===== config.mk =====
export PLATFORM = asap7
export DESIGN_NAME = washer_timer
export DESIGN_NICKNAME = d
export VERILOG_FILES = /design/src/rtl/washer_timer.sv
export SDC_FILE = /design/constraint.sdc
export NUM_CORES = 1
export LEC_CHECK = 0
export ABC_AREA = 0
export BUFFER_PORTS_ARGS = -buffer_cell BUFx2_ASAP7_75t_R
export CAP_MARGIN = 10
export CORE_MARGIN = 1.5
export CORE_UTILIZATION = 60
export CORNER = BC
export CTS_BUF_LIST = BUFx16f_ASAP7_75t_R
export CTS_CLUSTER_SIZE = 30
export DETAILED_ROUTE_END_ITERATION = 12
export PLACE_DENSITY = 0.8
export RECOVER_POWER = 100
export SLEW_MARGIN = 20
export SYNTH_ARGS = -nofsm -noshare
export SYNTH_HDL_FRONTEND = slang
export SYNTH_SLANG_ARGS = --single-unit

===== constraint.sdc =====
# times in ps, capacitances in fF
create_clock -name clock -period 220 [get_ports clock]
set_input_delay 0 -clock clock [delete_from_list [all_inputs] [get_ports clock]]
set_output_delay 0 -clock clock [all_outputs]
set_load 0.5 [all_outputs]

===== src/rtl/washer_timer.sv =====
// Run-length timer: expires after TICKS consecutive run cycles, clears as soon as run drops.
module washer_timer #(
  parameter int TIMER_W = 16,
  parameter int TICKS   = 1000
) (
  input  logic clock,
  input  logic reset,
  input  logic run,
  input  logic hold,
  output logic expired
);

  localparam logic [TIMER_W-1:0] TERM = TIMER_W'(TICKS - 1);

  logic [TIMER_W-1:0] count_q, count_d;
  logic               expired_q, expired_d;

  // Next-state: freeze on hold, clear when idle, saturate at the terminal count.
  always_comb begin
    count_d   = count_q;
    expired_d = expired_q;
    if (hold) begin
      count_d   = count_q;
      expired_d = expired_q;
    end else if (!run) begin
      count_d   = {TIMER_W{1'b0}};
      expired_d = 1'b0;
    end else if (count_q == TERM) begin
      count_d   = count_q;
      expired_d = 1'b1;
    end else begin
      count_d   = count_q + TIMER_W'(1);
      expired_d = 1'b0;
    end
  end

  // Timer state registers.
  always_ff @(posedge clock or posedge reset) begin
    if (reset) begin
      count_q   <= {TIMER_W{1'b0}};
      expired_q <= 1'b0;
    end else begin
      count_q   <= count_d;
      expired_q <= expired_d;
    end
  end

  assign expired = expired_q;

endmodule


===== asap7_excerpts/config.mk =====
# Excerpt of asap7/config.mk
# A value set with ?= is a default, which the design's own settings replace.
export DONT_USE_CELLS          = *x1p*_ASAP7* *xp*_ASAP7*
export DONT_USE_CELLS          += SDF* ICG*
export IO_PLACER_H             ?= M4
export IO_PLACER_V             ?= M5
export PLACE_DENSITY ?= 0.60
export MIN_ROUTING_LAYER       ?= M2
export MIN_CLK_ROUTING_LAYER   ?= M4
export MAX_ROUTING_LAYER       ?= M7

===== asap7_excerpts/tech.lef =====
# Excerpt of asap7/lef/asap7_tech_1x_201209.lef
LAYER M1
  TYPE ROUTING ;
  DIRECTION VERTICAL ;
  PITCH 0.036 ;
  WIDTH 0.018 ;
END M1
LAYER M2
  TYPE ROUTING ;
  DIRECTION HORIZONTAL ;
  WIDTH 0.018 ;
  PITCH 0.045 0.036 ;
END M2
LAYER M3
  TYPE ROUTING ;
  DIRECTION VERTICAL ;
  PITCH 0.036 ;
  WIDTH 0.018 ;
END M3
LAYER M4
  TYPE ROUTING ;
  DIRECTION HORIZONTAL ;
  PITCH 0.048 ;
  WIDTH 0.024 ;
END M4
LAYER M5
  TYPE ROUTING ;
  DIRECTION VERTICAL ;
  PITCH 0.048 ;
  WIDTH 0.024 ;
END M5
LAYER M6
  TYPE ROUTING ;
  DIRECTION HORIZONTAL ;
  PITCH 0.064 ;
  WIDTH 0.032 ;
END M6
LAYER M7
  TYPE ROUTING ;
  DIRECTION VERTICAL ;
  PITCH 0.064 ;
  WIDTH 0.032 ;
  TYPE ROUTING ;
  DIRECTION VERTICAL ;
END M7
# Excerpt of asap7/lef/asap7sc7p5t_28_R_1x_220121a.lef
SITE asap7sc7p5t
  CLASS CORE ;
  SIZE 0.054 BY 0.270 ;
END asap7sc7p5t

===== asap7_excerpts/setRC.tcl =====
# Excerpt of asap7/setRC.tcl
# Resistance in kohm and capacitance in fF, per um of wire. Final timing uses extracted values instead.
set_layer_rc -layer M2 -resistance 4.62311E-02 -capacitance 1.84542E-01
set_layer_rc -layer M3 -resistance 3.63251E-02 -capacitance 1.53955E-01
set_layer_rc -layer M4 -resistance 2.03083E-02 -capacitance 1.89434E-01
set_layer_rc -layer M5 -resistance 1.93005E-02 -capacitance 1.71593E-01
set_layer_rc -layer M6 -resistance 1.18619E-02 -capacitance 1.76146E-01
set_layer_rc -layer M7 -resistance 1.25311E-02 -capacitance 1.47030E-01
set_wire_rc -signal -resistance 3.23151E-02 -capacitance 1.73323E-01
set_wire_rc -clock -resistance 5.13971E-02 -capacitance 1.44549E-01

===== asap7_excerpts/cells.lib =====
/* An excerpt, not the whole library; the values are those that the flow read. Cells: for some kinds
   of gate, the type with the most total area after synthesis (run 1). It also covers part of the
   worst setup path after synthesis (run 1). Some of that path's arcs have their delay table, in
   full. Further tables are examples, with their first few index points only. Units and nominal
   conditions, the same in each file, are given once. Other cells, attributes and tables are
   omitted. */
/* asap7/lib/NLDM/asap7sc7p5t_AO_RVT_FF_nldm_211120.lib.gz */
library (asap7sc7p5t_AO_RVT_FF_nldm_211120) {
  delay_model : table_lookup;
  capacitive_load_unit (1,ff);
  leakage_power_unit : "1pW";
  time_unit : "1ps";
  voltage_unit : "1V";
  nom_temperature : 0;
  nom_voltage : 0.77;
  operating_conditions (PVT_0P77V_0C) {
    process : 1;
    temperature : 0;
    voltage : 0.77;
  }
  cell (AO21x1_ASAP7_75t_R) {
    area : 0.08748;
    leakage_power () {
      value : 82.0151;
    }
    pin (Y) {
      direction : output;
      function : "(A1 * A2) + (B)";
    }
    pin (A1) {
      direction : input;
      capacitance : 0.620008;
      rise_capacitance : 0.620008;
      fall_capacitance : 0.611597;
    }
    pin (A2) {
      direction : input;
      capacitance : 0.634173;
      rise_capacitance : 0.634173;
      fall_capacitance : 0.634001;
    }
    pin (B) {
      direction : input;
      capacitance : 0.634463;
      rise_capacitance : 0.626818;
      fall_capacitance : 0.634463;
    }
  }
}
/* asap7/lib/NLDM/asap7sc7p5t_INVBUF_RVT_FF_nldm_220122.lib.gz */
library (asap7sc7p5t_INVBUF_RVT_FF_nldm_211120) {
  lu_table_template (delay_template_7x7_x1) {
    variable_1 : input_net_transition;
    variable_2 : total_output_net_capacitance;
  }
  cell (BUFx6f_ASAP7_75t_R) {
    area : 0.1458;
    pin (Y) {
      direction : output;
      function : "A";
      timing () {
        related_pin : "A";
        timing_sense : positive_unate;
        timing_type : combinational;
        cell_fall (delay_template_7x7_x1) {
          index_1 ("5, 10, 20, 40, 80, 160, 320");
          index_2 ("2.88, 5.76, 11.52, 23.04, 46.08, 92.16, 184.32");
          values ( \
            "11.6621, 13.293, 16.0337, 20.8956, 30.1405, 48.369, 84.7359", \
            "13.3651, 14.9841, 17.745, 22.5971, 31.841, 50.0699, 86.4332", \
            "16.4406, 18.0847, 20.795, 25.6444, 34.9128, 53.1437, 89.5148", \
            "20.8547, 22.59, 25.426, 30.38, 39.6808, 57.9089, 94.2168", \
            "27.0463, 28.9333, 31.9833, 37.1106, 46.4456, 64.7215, 101.006", \
            "35.7222, 37.8226, 41.1084, 46.4533, 55.8543, 74.0139, 110.301", \
            "48.2373, 50.5824, 54.2681, 60.1279, 69.7688, 87.9994, 124.265" \
          );
        }
      }
    }
    pin (A) {
      direction : input;
      capacitance : 1.33316;
      rise_capacitance : 1.33316;
      fall_capacitance : 1.32962;
    }
  }
}
/* asap7/lib/NLDM/asap7sc7p5t_SIMPLE_RVT_FF_nldm_211120.lib.gz */
library (asap7sc7p5t_SIMPLE_RVT_FF_nldm_250407) {
  lu_table_template (delay_template_7x7) {
    variable_1 : input_net_transition;
    variable_2 : total_output_net_capacitance;
  }
  cell (AND5x1_ASAP7_75t_R) {
    area : 0.11664;
    pin (Y) {
      direction : output;
      function : "(A * B * C * D * E)";
      timing () {
        related_pin : "D";
        timing_sense : positive_unate;
        timing_type : combinational;
        cell_rise (delay_template_7x7) {
          index_1 ("5, 10, 20, 40, 80, 160, 320");
          index_2 ("5.76, 11.52, 23.04, 46.08, 92.16, 184.32, 368.64");
          values ( \
            "42.9185, 58.836, 89.3039, 149.713, 270.381, 511.611, 994.218", \
            "43.6827, 59.6158, 90.0994, 150.503, 271.18, 512.439, 995.012", \
            "45.0067, 60.9195, 91.405, 151.814, 272.504, 513.751, 996.309", \
            "47.126, 63.0928, 93.5832, 153.995, 274.685, 515.939, 998.502", \
            "50.1902, 66.3245, 96.971, 157.379, 278.068, 519.279, 1001.85", \
            "54.5747, 70.8644, 101.591, 162.296, 282.972, 524.229, 1006.7", \
            "60.6272, 77.1725, 108.086, 168.774, 289.742, 531.013, 1013.56" \
          );
        }
      }
    }
    pin (A) {
      direction : input;
      capacitance : 0.565781;
      rise_capacitance : 0.563914;
      fall_capacitance : 0.565781;
    }
    pin (B) {
      direction : input;
      capacitance : 0.521039;
      rise_capacitance : 0.521039;
      fall_capacitance : 0.510908;
    }
    pin (C) {
      direction : input;
      capacitance : 0.519626;
      rise_capacitance : 0.519626;
      fall_capacitance : 0.508592;
    }
    pin (D) {
      direction : input;
      capacitance : 0.519304;
      rise_capacitance : 0.519304;
      fall_capacitance : 0.507665;
    }
    pin (E) {
      direction : input;
      capacitance : 0.560405;
      rise_capacitance : 0.560405;
      fall_capacitance : 0.547897;
    }
  }
  cell (NOR2x1_ASAP7_75t_R) {
    area : 0.08748;
    cell_leakage_power : 45.8729;
    leakage_power () {
      value : 45.8729;
    }
    pin (Y) {
      direction : output;
      function : "(!A * !B)";
    }
    pin (A) {
      direction : input;
      capacitance : 1.08944;
      rise_capacitance : 1.05275;
      fall_capacitance : 1.08944;
    }
    pin (B) {
      direction : input;
      capacitance : 1.10419;
      rise_capacitance : 1.10419;
      fall_capacitance : 1.10223;
    }
  }
  cell (OR4x1_ASAP7_75t_R) {
    area : 0.10206;
    cell_leakage_power : 68.2901;
    leakage_power () {
      value : 68.2901;
    }
    pin (Y) {
      direction : output;
      function : "(A) + (B) + (C) + (D)";
    }
    pin (A) {
      direction : input;
      capacitance : 0.65693;
      rise_capacitance : 0.65693;
      fall_capacitance : 0.65538;
    }
    pin (B) {
      direction : input;
      capacitance : 0.613645;
      rise_capacitance : 0.602144;
      fall_capacitance : 0.613645;
    }
    pin (C) {
      direction : input;
      capacitance : 0.612334;
      rise_capacitance : 0.599666;
      fall_capacitance : 0.612334;
    }
    pin (D) {
      direction : input;
      capacitance : 0.630443;
      rise_capacitance : 0.61667;
      fall_capacitance : 0.630443;
    }
  }
}
/* asap7/lib/NLDM/asap7sc7p5t_SEQ_RVT_FF_nldm_220123.lib */
library (asap7sc7p5t_SEQ_RVT_FF_nldm_220123) {
  lu_table_template (delay_template_7x7) {
    variable_1 : input_net_transition;
    variable_2 : total_output_net_capacitance;
  }
  power_lut_template (passive_power_template_7x1) {
    variable_1 : input_transition_time;
  }
  cell (DFFASRHQNx1_ASAP7_75t_R) {
    area : 0.37908;
    leakage_power () {
      value : 190.671;
    }
    pin (QN) {
      direction : output;
      function : "IQN";
      timing () {
        related_pin : "CLK";
        timing_sense : non_unate;
        timing_type : rising_edge;
        cell_fall (delay_template_7x7) {
          index_1 ("5, 10, 20, 40, 80, 160, 320");
          index_2 ("0.72, 1.44, 2.88, 5.76, 11.52, 23.04, 46.08");
          values ( \
            "36.5224, 40.4407, 46.7566, 56.3899, 71.9257, 99.6584, 153.253", \
            "38.0546, 41.9779, 48.2945, 57.9249, 73.4601, 101.169, 154.744", \
            "40.8568, 44.7739, 51.0991, 60.73, 76.2625, 103.966, 157.508", \
            "45.0069, 48.9207, 55.2367, 64.8754, 80.4174, 108.155, 161.747", \
            "50.5199, 54.4289, 60.7485, 70.3828, 85.9414, 113.695, 167.257", \
            "57.7569, 61.6462, 67.9493, 77.5765, 93.1119, 120.851, 174.49", \
            "66.8251, 70.6945, 76.9778, 86.5942, 102.135, 129.85, 183.41" \
          );
        }
      }
    }
    pin (CLK) {
      direction : input;
      capacitance : 0.503152;
      rise_capacitance : 0.503152;
      fall_capacitance : 0.502958;
      internal_power () {
        when : "(!D * !RESETN * !SETN * !QN)";
        rise_power (passive_power_template_7x1) {
          index_1 ("5, 10");
          values ( \
            "0.3345, 0.32966" \
          );
        }
      }
    }
    pin (D) {
      direction : input;
      capacitance : 0.623429;
      rise_capacitance : 0.623429;
      fall_capacitance : 0.620511;
    }
    pin (RESETN) {
      direction : input;
      capacitance : 0.802909;
      rise_capacitance : 0.802909;
      fall_capacitance : 0.800303;
    }
    pin (SETN) {
      direction : input;
      capacitance : 1.16446;
      rise_capacitance : 1.16211;
      fall_capacitance : 1.16446;
    }
    ff (IQN,IQNN) {
      clear : "!SETN";
      clocked_on : "CLK";
      next_state : "!D";
      preset : "!RESETN";
    }
  }
}

Yosys cells after proc, flatten, opt, wreduce, memory -nomap -nowiden:

Cells that the tools add are included.

* word-level logic and storage cells: 11
* input bits: 4
* register bits after elaboration: 17

* bitwise gates (word level): 1
* mux-type cells: 4
* reduce and logical (&&, ||, !) cells: 1
* $add $sub $neg: 1
* equality and inequality tests: 2

Operator list (count)
* 16-bit two-way mux: 2
* 16-bit by 1-bit adder with 16-bit output (second input constant): 1
* 16-bit by 10-bit equality test with 1-bit output (second input constant): 1
* 1-bit two-way mux: 2
* 2-bit != test (second input constant): 1
* 2-bit AND reduction: 1
* 1-bit inverter: 1

Depth between registers and ports, before layout:

Gate-level depths: netlist (run 1).

* depth in word-level cells: 3
* mapped depth: 6

Worst setup path after synthesis (run 1):

Ideal clock, no wire load.

* kind: register -> register
* from: reg count_q[0]
* to: reg count_q[14]
* path slack: 40.7 ps
* cell stages (with the launch flop): 7
* data required time: 205.3 ps
* arrival: 164.6 ps
* library setup time: 14.7 ps
* cells stage by stage: DFFASRHQNx1 -> BUFx6f -> OR4x1 -> BUFx6f -> NOR2x1 -> AND5x1 -> AO211x2

* cells in the longest elaborated chain, start to end: 3
* elaborated cells on any way between the ends: 6
* classes of those cells: 1 x add/sub; 2 x eq/ne; 2 x mux; 1 x reduce/logical

RTL lines
* start, declared: line 15 `logic [TIMER_W-1:0] count_q, count_d;`
* start signal, assigned: line 40 `count_q <= {TIMER_W{1'b0}};`
* start signal, assigned: line 43 `count_q <= count_d;`
* 16-bit by 1-bit adder with 16-bit output or 16-bit by 10-bit equality test with 1-bit output (tied branches): line 32, 28
* 16-bit two-way mux or 2-bit != test (tied branches)
* 16-bit two-way mux or 2-bit AND reduction (tied branches)

Several ways; a longest one is shown, not always the timed one. The select of a mux whose other input is x is not followed.
A chain may end at the register's enable or synchronous reset.

Worst setup path in the final report (run 1):

* from: reg count_q[0]
* to: reg count_q[13]

The elaborated chain is that of the path after synthesis.

Cells and area after synthesis (run 1), for the excerpt's cell types:

Instances and area
* DFFASRHQNx1: count 17, area of all instances 6.444 um^2
* AO21x1: count 9, area of all instances 0.787 um^2
* OR4x1: count 7, area of all instances 0.714 um^2
* NOR2x1: count 8, area of all instances 0.700 um^2
* BUFx6f: count 2, area of all instances 0.292 um^2
* AND5x1: count 1, area of all instances 0.117 um^2
* other types (26): count 84, area of all instances 8.384 um^2
* total: count 128, area of all instances 17.438 um^2

Cell delays on the worst setup path before layout (run 1):

Ideal clock, no wire load.

* kind: register -> register
* clock arrival at the launching flip-flop: 0.0 ps

Arc by arc
* DFFASRHQNx1: pins CLK->QN, edges rise->fall, input slew 0.0 ps, output load 1.33 fF, arc delay 38.3 ps
* BUFx6f: pins A->Y, edges fall->fall, input slew 18.3 ps, output load 7.67 fF, arc delay 18.5 ps
* OR4x1: pins A->Y, edges fall->fall, input slew 10.2 ps, output load 1.94 fF, arc delay 27.3 ps
* BUFx6f: pins A->Y, edges fall->fall, input slew 16.6 ps, output load 8.08 fF, arc delay 18.1 ps
* NOR2x1: pins A->Y, edges fall->rise, input slew 10.5 ps, output load 2.35 fF, arc delay 12.6 ps
* AND5x1: pins D->Y, edges rise->rise, input slew 18.9 ps, output load 0.89 fF, arc delay 31.4 ps
* AO211x2: pins B->Y, edges rise->rise, input slew 13.4 ps, output load 0.62 fF, arc delay 18.4 ps

* arrival: 164.6 ps
* data required time: 205.3 ps
* path slack: 40.7 ps

==> key figures, run 1 <==
Global routing
  – Largest net degree at the start of global routing: 21
  – Number of global-route vias before repair: 1131
  – First-pass GRT wire length: 509 µm
  – Global-route usage over all layers: 0.0557
  – GRT Residual Overflow: 0

Synth
  – Syn Inst Count: 128
  – Most frequent cells after synthesis: DFFASRHQNx1 (17), INVx1 (15), AO21x1 (9), NOR2x1 (8), OR3x1 (8)
  – Ys flop type: DFFASRHQNx1
  – FFs w/ async S/R, synth: 1.00
  – Library cells used by synthesis: 32
  – Synthesis Warnings: 1
  – Cell taking the most area after synthesis: DFFASRHQNx1
  – Avg Cell Area, Syn: 0.136 µm²
  – Area share of the largest cell type after synthesis: 0.370
  – Sequential element share of the synthesized area: 0.370
  – FF+latch count, synth: 17
  – Mapped cell area: 17.4 µm²
  – Count leader, synth: DFFASRHQNx1
  – Synth top area cells: DFFASRHQNx1 (37%), AO21x1 (4.5%), OR4x1 (4.1%)

STA
  – Post-route worst setup slack: 21.5 ps
  – Finish-stage setup viols: 0
  – Slew margin rel.: 0.675
  – Final hold viol count: 0
  – Final Critical Period: 198 ps
  – Worst-Margin Slew: 104 ps
  – Final Max Slew Viols: 0
  – RSZ-0062 raised after global routing: no
  – Final Skew: 1.55 ps
  – Tcrit/Tclk final: 0.902
  – Max Clk Rate: 5040 MHz
  – Final setup TNS: 0 ps

Run
  – Max-Cap Viols: 0

Finish
  – Layout cell share with drive strength beyond 1: 0.215
  – Layout area overhead: 15.8%
  – Final Net Count: 154
  – Number of diodes: 0
  – Final Cell Area: 20.2 µm²

Run status
  – Status: finished, final reports clean

Power
  – Comb pwr share: 0.173
  – Sequential Power Share: 0.279
  – Total power: 319 µW
  – Worst vdd ir: 10.5 mV
  – Pint: 229 µW
  – Leak: 9.22 nW
  – Switching Share: 0.281
  – Clk network pwr share: 0.548
  – Net Sw Power: 89.6 µW
  – PD cells: 15800 nW/µm²

Drt
  – Routed len/inst: 1.62 µm
  – Vias/cell: 6.80
  – Post-Route WL: 303 µm
  – 1st-pass router iterations: 4
  – Antenna viol nets, final: 0
  – Routed length on M3: 167 µm
  – M2 Routed Length: 110 µm
  – M4 wire length: 22 µm
  – Initial drt markers: 35
  – Vias: 1271
  – Residual DRC count: 0

Placed design
  – Post-DP Area: 19.1 µm²
  – RD Place Congestion: 0.520
  – Port Buffer Count: 4
  – Dpl hpwl: 225 µm
  – Pre-CTS WS: 31.7 ps

CTS
  – CTS max path bufs: 2
  – Latest clock arrival within the worst-skew pair: 29 ps
  – CTS buffer count: 3
  – Root buf cell: BUFx16f
  – CTS tree: built
  – Setup Fix Bufs, Post-CTS: 0
  – Htree depth: 1
  – CTS sink count: 17
  – Clock transition at path regs: 8 ps

Worst setup path
  – Crit start category: flop
  – Crit Path Category: reg -> reg
  – Worst path required time: 234 ps
  – Critical Path AT: 212 ps
  – Critical path peak fanout: 8
  – Critical Path End Type: flop

Die
  – Die W: 8.39 µm
  – Die Height: 8.39 µm
  – Ports: 5
  – Core Box Area: 27.4 µm²
  – Initial core utilization: 0.636
  – Die footprint: 70.4 µm²
  – Row count: 19

Hold path
  – HP Class: in -> reg
through the flow:
stage               hold slack [ps]  cells   util
floorplan                      8.49    144      -
global placement               25.7    182  0.698
detailed placement             26.3    182  0.698
CTS                           0.264    187  0.737
global route                   3.98    187  0.736
finish                         1.75    187  0.736
power groups by stage:
| stage | Combinational (mW) | Clock (mW) | Sequential, mW |
|---|---|---|---|
| 6_report | 0.0551 | 0.175 | 0.0890 |
| 2_1_floorplan | 0.0449 | 0 | 0.0922 |
| 4_1_cts | 0.0556 | 0.176 | 0.0891 |
| 3_3_place_gp | 0.0541 | 0 | 0.0903 |
| 5_1_grt | 0.0574 | 0.180 | 0.0892 |
| 3_5_place_dp | 0.0550 | 0 | 0.0902 |
area by class of cell:
cell class,instances,area [µm²]
multi-input cells,85,9.35
fillers,135,7.23
flip-flops and latches,17,6.44
well taps,38,1.11
clock buffers,3,0.962
repair buffers,11,0.875
tie cells,17,0.744
inverters,15,0.656
clock inverters,1,0.0583
state kept, by name, indices dropped and copies added (netlist names):
signal   cells
count_q     16
expired      1
path summary, 6_finish.rpt:
| kind | slack (ps) | start | cells past startpoint | to |
|---|---|---|---|---|
| worst max-delay path | 22 | count_q[0] | 5 | count_q[13] |
| worst min-delay path | 2 | hold | 3 | count_q[0] |
| worst max register to register | 22 | count_q[0] | 5 | count_q[13] |
| worst min register to register | 49 | expired | 2 | expired |
| max in group asynchronous | 195 | reset | 3 | count_q[2] |
| min in group asynchronous | 8 | reset | 3 | expired |
cells in the final DEF (no fill, tap or decap):
master	instances
AO32x1	1
AO221x1	4
INVx1	15
AND3x1	2
OA21x2	3
BUFx2	6
NAND2x1	4
OR5x1	1
AND4x1	5
DFFASRHQNx1	17
AO221x2	1
BUFx3	5
OR3x1	8
AND2x2	1
NOR3x1	2
NOR2x1	8
OA211x2	4
AND5x1	1
AO22x1	4
AOI21x1	5
OR4x1	7
OAI21x1	3
AO211x2	1
BUFx16f	3
AO21x1	10
OR3x2	1
OR2x2	5
AND5x2	1
INVx2	1
AOI211x1	3
TIEHIx1	17
what timing repair did:
action                                 in CTS  in global routing
hold buffers                                1                  0
endpoints found under the hold margin      17                  0
resized for setup                           0                  0
critical path: stages, from the launching register on:
cell         delay [ps]
DFFASRHQNx1          41
BUFx2                26
OR3x1                31
NOR2x1               23
AO21x1               32
AO221x2              29
routing by layer:
metal,vias to the layer above,GRT usage,part of all wire
M1,491,-,-
M2,703,0.126,0.36
M3,72,0.118,0.55
M4,5,0.0148,0.073
M5,0,0.0108,0.0066
M6,0,0,0
M7,-,0,0
kinds of logic (layout without fill, tap and decap cells):
family,after synthesis,in the layout,synth area share
and+or+nand+nor,46,46,0.265
buffers and inverters,25,30,0.0911
other,1,17,0.00251
DFF,17,17,0.370
AOI/OAI and AO/OA,39,39,0.272
No activity file was read; power rests on OpenSTA's default activity.
==> run 2: changes to the inputs <==
CORE_UTILIZATION = 40   (was 60)
PLACE_DENSITY = not set   (was 0.8)
==> key figures, run 2 (synthesis results as in run 1) <==
Worst setup path
  – Worst path required time: 234 ps
  – Crit start category: flop
  – Slowest CP cell: DFFASRHQNx1
  – Critical path peak fanout: 8
  – Internal reg-to-reg setup slack: 21 ps
  – Worst R2R End: count_q[13]
  – Critical Path AT: 213 ps
  – Critical Path End Type: flop
  – Crit Path Category: reg -> reg
  – Reg2Reg Depth: 5
  – CP max stage delay: 42 ps
  – Reg-to-Reg Start: count_q[0]
  – Crit-path cells: BUFx2, OR3x1, NOR2x1, AO21x1, AO221x2

Die
  – Die footprint: 92.2 µm²
  – Row count: 24
  – Core Box Area: 42.7 µm²
  – Ports: 5
  – Die W: 9.60 µm
  – Initial core utilization: 0.408
  – Die Height: 9.60 µm

Finish
  – Final Cell Area: 20.5 µm²
  – Max FFs per register: 16
  – Number of diodes: 0
  – Reg with most FFs: count_q
  – Final Net Count: 154
  – Reg area: 6.44 µm²
  – Layout cell share with drive strength beyond 1: 0.208
  – # fillers: 242
  – Layout area overhead: 17.4%
  – Most frequent cells in the layout: DFFASRHQNx1 (17), TIEHIx1 (17), INVx1 (16)
  – Area occupied by multi-input gates: 9.35 µm²

Hold path
  – HP Class: in -> reg
  – Hold path startpoint: hold
  – Hold endpoint: count_q[0]
  – WHS Path Cells: 3

Placed design
  – Port Buffer Count: 4
  – RD Place Congestion: 0.479
  – Post-DP Area: 19.4 µm²
  – Pre-CTS WS: 31.9 ps
  – Dpl hpwl: 240 µm

CTS
  – Clock transition at path regs: 8 ps
  – CTS max path bufs: 2
  – Htree depth: 1
  – Root buf cell: BUFx16f
  – CTS tree: built
  – CTS buffer count: 3
  – Setup Fix Bufs, Post-CTS: 0
  – Latest clock arrival within the worst-skew pair: 28 ps
  – Post-CTS Hold Buffers: 1
  – CTS sink count: 17
  – Post-CTS sizing: 0

Power
  – PD cells: 15600 nW/µm²
  – Worst vdd ir: 4.34 mV
  – Total power: 319 µW
  – Leak: 9.21 nW

STA
  – Slew margin rel.: 0.665
  – Post-route worst setup slack: 21.3 ps
  – Max Clk Rate: 5030 MHz
  – Final Critical Period: 199 ps
  – Worst-Margin Slew: 107 ps
  – Final setup TNS: 0 ps
  – Final hold viol count: 0
  – Finish-stage setup viols: 0
  – Final Max Slew Viols: 0
  – Tcrit/Tclk final: 0.903
  – Final Skew: 1.29 ps
  – RSZ-0062 raised after global routing: no

Drt
  – Antenna viol nets, final: 0
  – Vias: 1269
  – 1st-pass router iterations: 3
  – Vias/cell: 6.44
  – Routed len/inst: 1.65 µm
  – Residual DRC count: 0
  – Post-Route WL: 326 µm
  – Initial drt markers: 51

Run status
  – Status: finished, final reports clean

Run
  – Max-Cap Viols: 0

Global routing
  – Global-route usage over all layers: 0.0462
  – Largest net degree at the start of global routing: 21
  – GRT Residual Overflow: 0
  – Number of global-route vias before repair: 1231
  – First-pass GRT wire length: 540 µm
[run 2: changes by cell type in the layout (fill, tap and decap cells not counted)]
cell and change:
INVx1 +1, INVx2 -1
[run 2: final cells by class]
| type | instances | area share |
|---|---|---|
| tap | 48 | 0.0684 |
| sequential | 17 | 0.315 |
| timing repair buffer | 11 | 0.0427 |
| tie | 17 | 0.0363 |
| clock inverter | 1 | 0.00214 |
| inverter | 15 | 0.0321 |
| clock buffer | 3 | 0.0470 |
| multi-input combinational | 85 | 0.457 |
[run 2: worst max-delay path by stage]
| stage | start | end | slack [ps] | cells past startpoint |
|---|---|---|---|---|
| after global placement | count_q[5] | count_q[13] | 33 | 4 |
| final | count_q[0] | count_q[13] | 21 | 5 |
| after global routing | count_q[0] | count_q[13] | 16 | 5 |
| after CTS | count_q[5] | count_q[14] | 31 | 4 |
| after detailed placement | count_q[5] | count_q[14] | 32 | 4 |
| after floorplan | count_q[0] | count_q[14] | 41 | 6 |
[run 2: routing by layer]
layer / global-route usage / wire [µm] / vias up
M7: 0 / 0 / -
M6: 0 / 0 / 0
M5: 0.0122 / 4 / 0
M4: 0.0122 / 17 / 4
M3: 0.103 / 173 / 51
M2: 0.0937 / 130 / 723
M1: - / - / 491
[run 2: where the power goes]
group / switching [mW] / internal, mW / total, mW / leakage [nW]
Clock: 0.0497 / 0.125 / 0.175 / 0.995
Sequential: 0.00597 / 0.0831 / 0.0891 / 1.74
Combinational: 0.0345 / 0.0207 / 0.0551 / 6.47
Total: 0.0902 / 0.229 / 0.319 / 9.21
[run 2: critical path, delay by kind of cell (launching register included)]
family / cells / cell delay (ps)
buf+inv: 1 / 27
simple gates: 2 / 53
compound gates: 2 / 60
flops: 1 / 42
[run 2: through the flow]
stage	cells	utilization	hold WS (ps)
final	197	0.480	1.65
after CTS	197	0.480	0.758
after global routing	197	0.480	4.17
after floorplan	144	-	8.49
after global placement	192	0.455	27.2
after detailed placement	192	0.455	28.2
==> run 3: changes to the inputs <==
ABC_AREA = 1   (was 0)
SKIP_LAST_GASP = 1   (was not set)
==> key figures, run 3 <==
Run status
  – Status: finished, final reports clean

Synth
  – FFs w/ async S/R, synth: 1.00
  – Mapped cell area: 20.3 µm²
  – Area share of the largest cell type after synthesis: 0.318
  – Sequential element share of the synthesized area: 0.318
  – Syn Inst Count: 168
  – Synth top area cells: DFFASRHQNx1 (32%), NAND2x1 (19%), OAI21x1 (14%)
  – Ys flop type: DFFASRHQNx1
  – Avg Cell Area, Syn: 0.121 µm²
  – Count leader, synth: NAND2x1
  – Synthesis Warnings: 1
  – Library cells used by synthesis: 19
  – FF+latch count, synth: 17
  – Most frequent cells after synthesis: NAND2x1 (44), NOR2x1 (26), OAI21x1 (24), INVx1 (22), DFFASRHQNx1 (17)
  – Cell taking the most area after synthesis: DFFASRHQNx1

STA
  – Final Skew: 1.55 ps
  – Slew margin rel.: 0.667
  – Max Clk Rate: 5190 MHz
  – RSZ-0062 raised after global routing: no
  – Finish-stage setup viols: 0
  – Final Max Slew Viols: 0
  – Final hold viol count: 0
  – Tcrit/Tclk final: 0.875
  – Final Critical Period: 193 ps
  – Final setup TNS: 0 ps
  – Worst-Margin Slew: 106 ps

Placed design
  – Port Buffer Count: 4
  – Dpl hpwl: 257 µm
  – Dpl cells: 237
  – RD Place Congestion: 0.480

Worst setup path
  – Reg-to-Reg Start: count_q[6]
  – Internal reg-to-reg setup slack: 27 ps
  – Critical path peak fanout: 16
  – Crit Path Category: reg -> reg
  – Top Family by Delay on Critical Path: simple AND/OR/NAND/NOR gates
  – Worst R2R End: count_q[15]
  – Critical Path AT: 215 ps
  – Worst path required time: 242 ps
  – CP max stage delay: 54 ps
  – Most common cell on crit path: NAND2x1
  – Crit-path cells: NOR2x1, NAND2x1, NOR2x1, NAND2x1, OAI21x1, BUFx3, NAND2x1, OAI21x1
  – Crit start category: flop
  – Critical Path End Type: flop
  – Reg2Reg Depth: 8
  – Slowest CP cell: DFFASRHQNx1
  – Critical path buffers and inverters: 1

Finish
  – Area occupied by multi-input gates: 12.3 µm²
  – # fillers: 253
  – Layout cell share with drive strength beyond 1: 0.130
  – Reg with most FFs: count_q
  – Number of diodes: 0
  – Layout area overhead: 17.1%
  – Max FFs per register: 16
  – Reg area: 6.44 µm²
  – Final Net Count: 198
  – Commonest non-fill, non-tap cell in the layout: NAND2x1
  – Final std cells w/o fill: 243
  – Layout Utilization: 0.497
  – Most frequent cells in the layout: NAND2x1 (44), NOR2x1 (26), OAI21x1 (24)

CTS
  – CTS tree: built
  – Setup Fix Bufs, Post-CTS: 0
  – CTS buffer count: 3
  – CTS max path bufs: 2
  – Clock transition at path regs: 8 ps
  – Htree depth: 1
  – Latest clock arrival within the worst-skew pair: 28 ps
  – CTS sink count: 17
  – Post-CTS Hold Buffers: 2
  – Post-CTS sizing: 0
  – Root buf cell: BUFx16f

Power
  – Worst vdd ir: 7.04 mV
  – Switching Share: 0.270
  – Leak: 11.4 nW
  – PD cells: 12000 nW/µm²
  – Net Sw Power: 76.8 µW
  – Clk network pwr share: 0.611
  – Pint: 208 µW
  – Sequential Power Share: 0.269
  – Comb pwr share: 0.120

Die
  – Ports: 5
  – Die footprint: 102 µm²
  – Initial core utilization: 0.425
  – Core Box Area: 47.7 µm²
  – Die W: 10.1 µm
  – Row count: 25
  – Die Height: 10.1 µm

Drt
  – 1st-pass router iterations: 2
  – Routed length on M3: 167 µm
  – Initial drt markers: 8
  – Post-Route WL: 326 µm
  – Residual DRC count: 0
  – M4 wire length: 17 µm
  – M2 Routed Length: 135 µm
  – Routed len/inst: 1.34 µm
  – Vias: 1344
  – Antenna viol nets, final: 0
  – Vias/cell: 5.53

Hold path
  – Hold endpoint: expired
  – WHS Path Cells: 4
  – Hold path startpoint: hold
  – HP Class: in -> reg

Global routing
  – Largest net degree at the start of global routing: 18
  – First-pass GRT wire length: 576 µm
  – Global-route usage over all layers: 0.0431
  – GRT Residual Overflow: 0
  – Number of global-route vias before repair: 1325

Run
  – Max-Cap Viols: 0
==> run 3: cell types whose count changed after synthesis, sizes merged, moves of 4 or more <==
cell	delta
AND4	-5
AO21	-6
AO22	-4
AO221	-5
BUF	-4
INV	+7
NAND2	+40
NOR2	+20
OA211	-4
OAI21	+21
OR2	-5
OR3	-9
OR4	-6
==> run 3: final cells by class <==
type                       count  share of cell area
clock inverter                 1             0.00184
tie                           17              0.0313
sequential                    17               0.271
timing repair buffer          11              0.0356
tap                           50              0.0614
multi-input combinational    122               0.517
inverter                      22              0.0405
clock buffer                   3              0.0405
==> run 3: worst max path at each step <==
stage / startpoint / endpoint / slack (ps) / cells after the start
global route: count_q[6] / count_q[7] / 18 / 8
global placement: count_q[5] / count_q[8] / 31 / 8
finish: count_q[6] / count_q[15] / 27 / 8
detailed placement: count_q[6] / count_q[7] / 29 / 8
floorplan: count_q[8] / count_q[0] / 39 / 7
CTS: count_q[5] / count_q[14] / 28 / 8
==> run 3: through the flow <==
| stage | power, mW | setup slack (ps) | hold WS [ps] | cell area, µm² |
|---|---|---|---|---|
| 4_1_cts | 0.288 | 27.8 | 6.62 | 23.8 |
| 3_5_place_dp | 0.111 | 28.8 | 25.4 | 22.6 |
| 6_report | 0.285 | 27.4 | 6.53 | 23.8 |
| 5_1_grt | 0.291 | 18.3 | 8.74 | 23.8 |
| 2_1_floorplan | 0.107 | 39.3 | 8.49 | 21.0 |
| 3_3_place_gp | 0.111 | 31.1 | 24.6 | 22.6 |
==> run 3: kinds of logic after synthesis <==
kind of cell	after synthesis	synth area share
AND/OR/NAND/NOR	83	0.382
AO/OA/AOI/OAI	36	0.200
buffers and inverters	28	0.0740
flip-flops	17	0.318
XOR/XNOR	3	0.0237
other	1	0.00216
==> run 3: power by group through the flow <==
stage / clock network [mW] / registers (mW) / logic, mW
5_1_grt: 0.179 / 0.0768 / 0.0359
2_1_floorplan: 0 / 0.0772 / 0.0297
6_report: 0.174 / 0.0767 / 0.0340
3_5_place_dp: 0 / 0.0777 / 0.0336
4_1_cts: 0.177 / 0.0766 / 0.0344
3_3_place_gp: 0 / 0.0776 / 0.0333
==> run 3: worst min-delay path, delay by kind of cell <==
kind,cells,cell delay (ps)
buffers and inverters,3,29
AO/OA/AOI/OAI,1,17
==> run 3: per-layer routing <==
layer	global-route usage	part of all wire
M2	0.0979	0.41
M3	0.0893	0.51
M4	0.0101	0.052
M5	0.0104	0.015
M6	0	0
M7	0	0
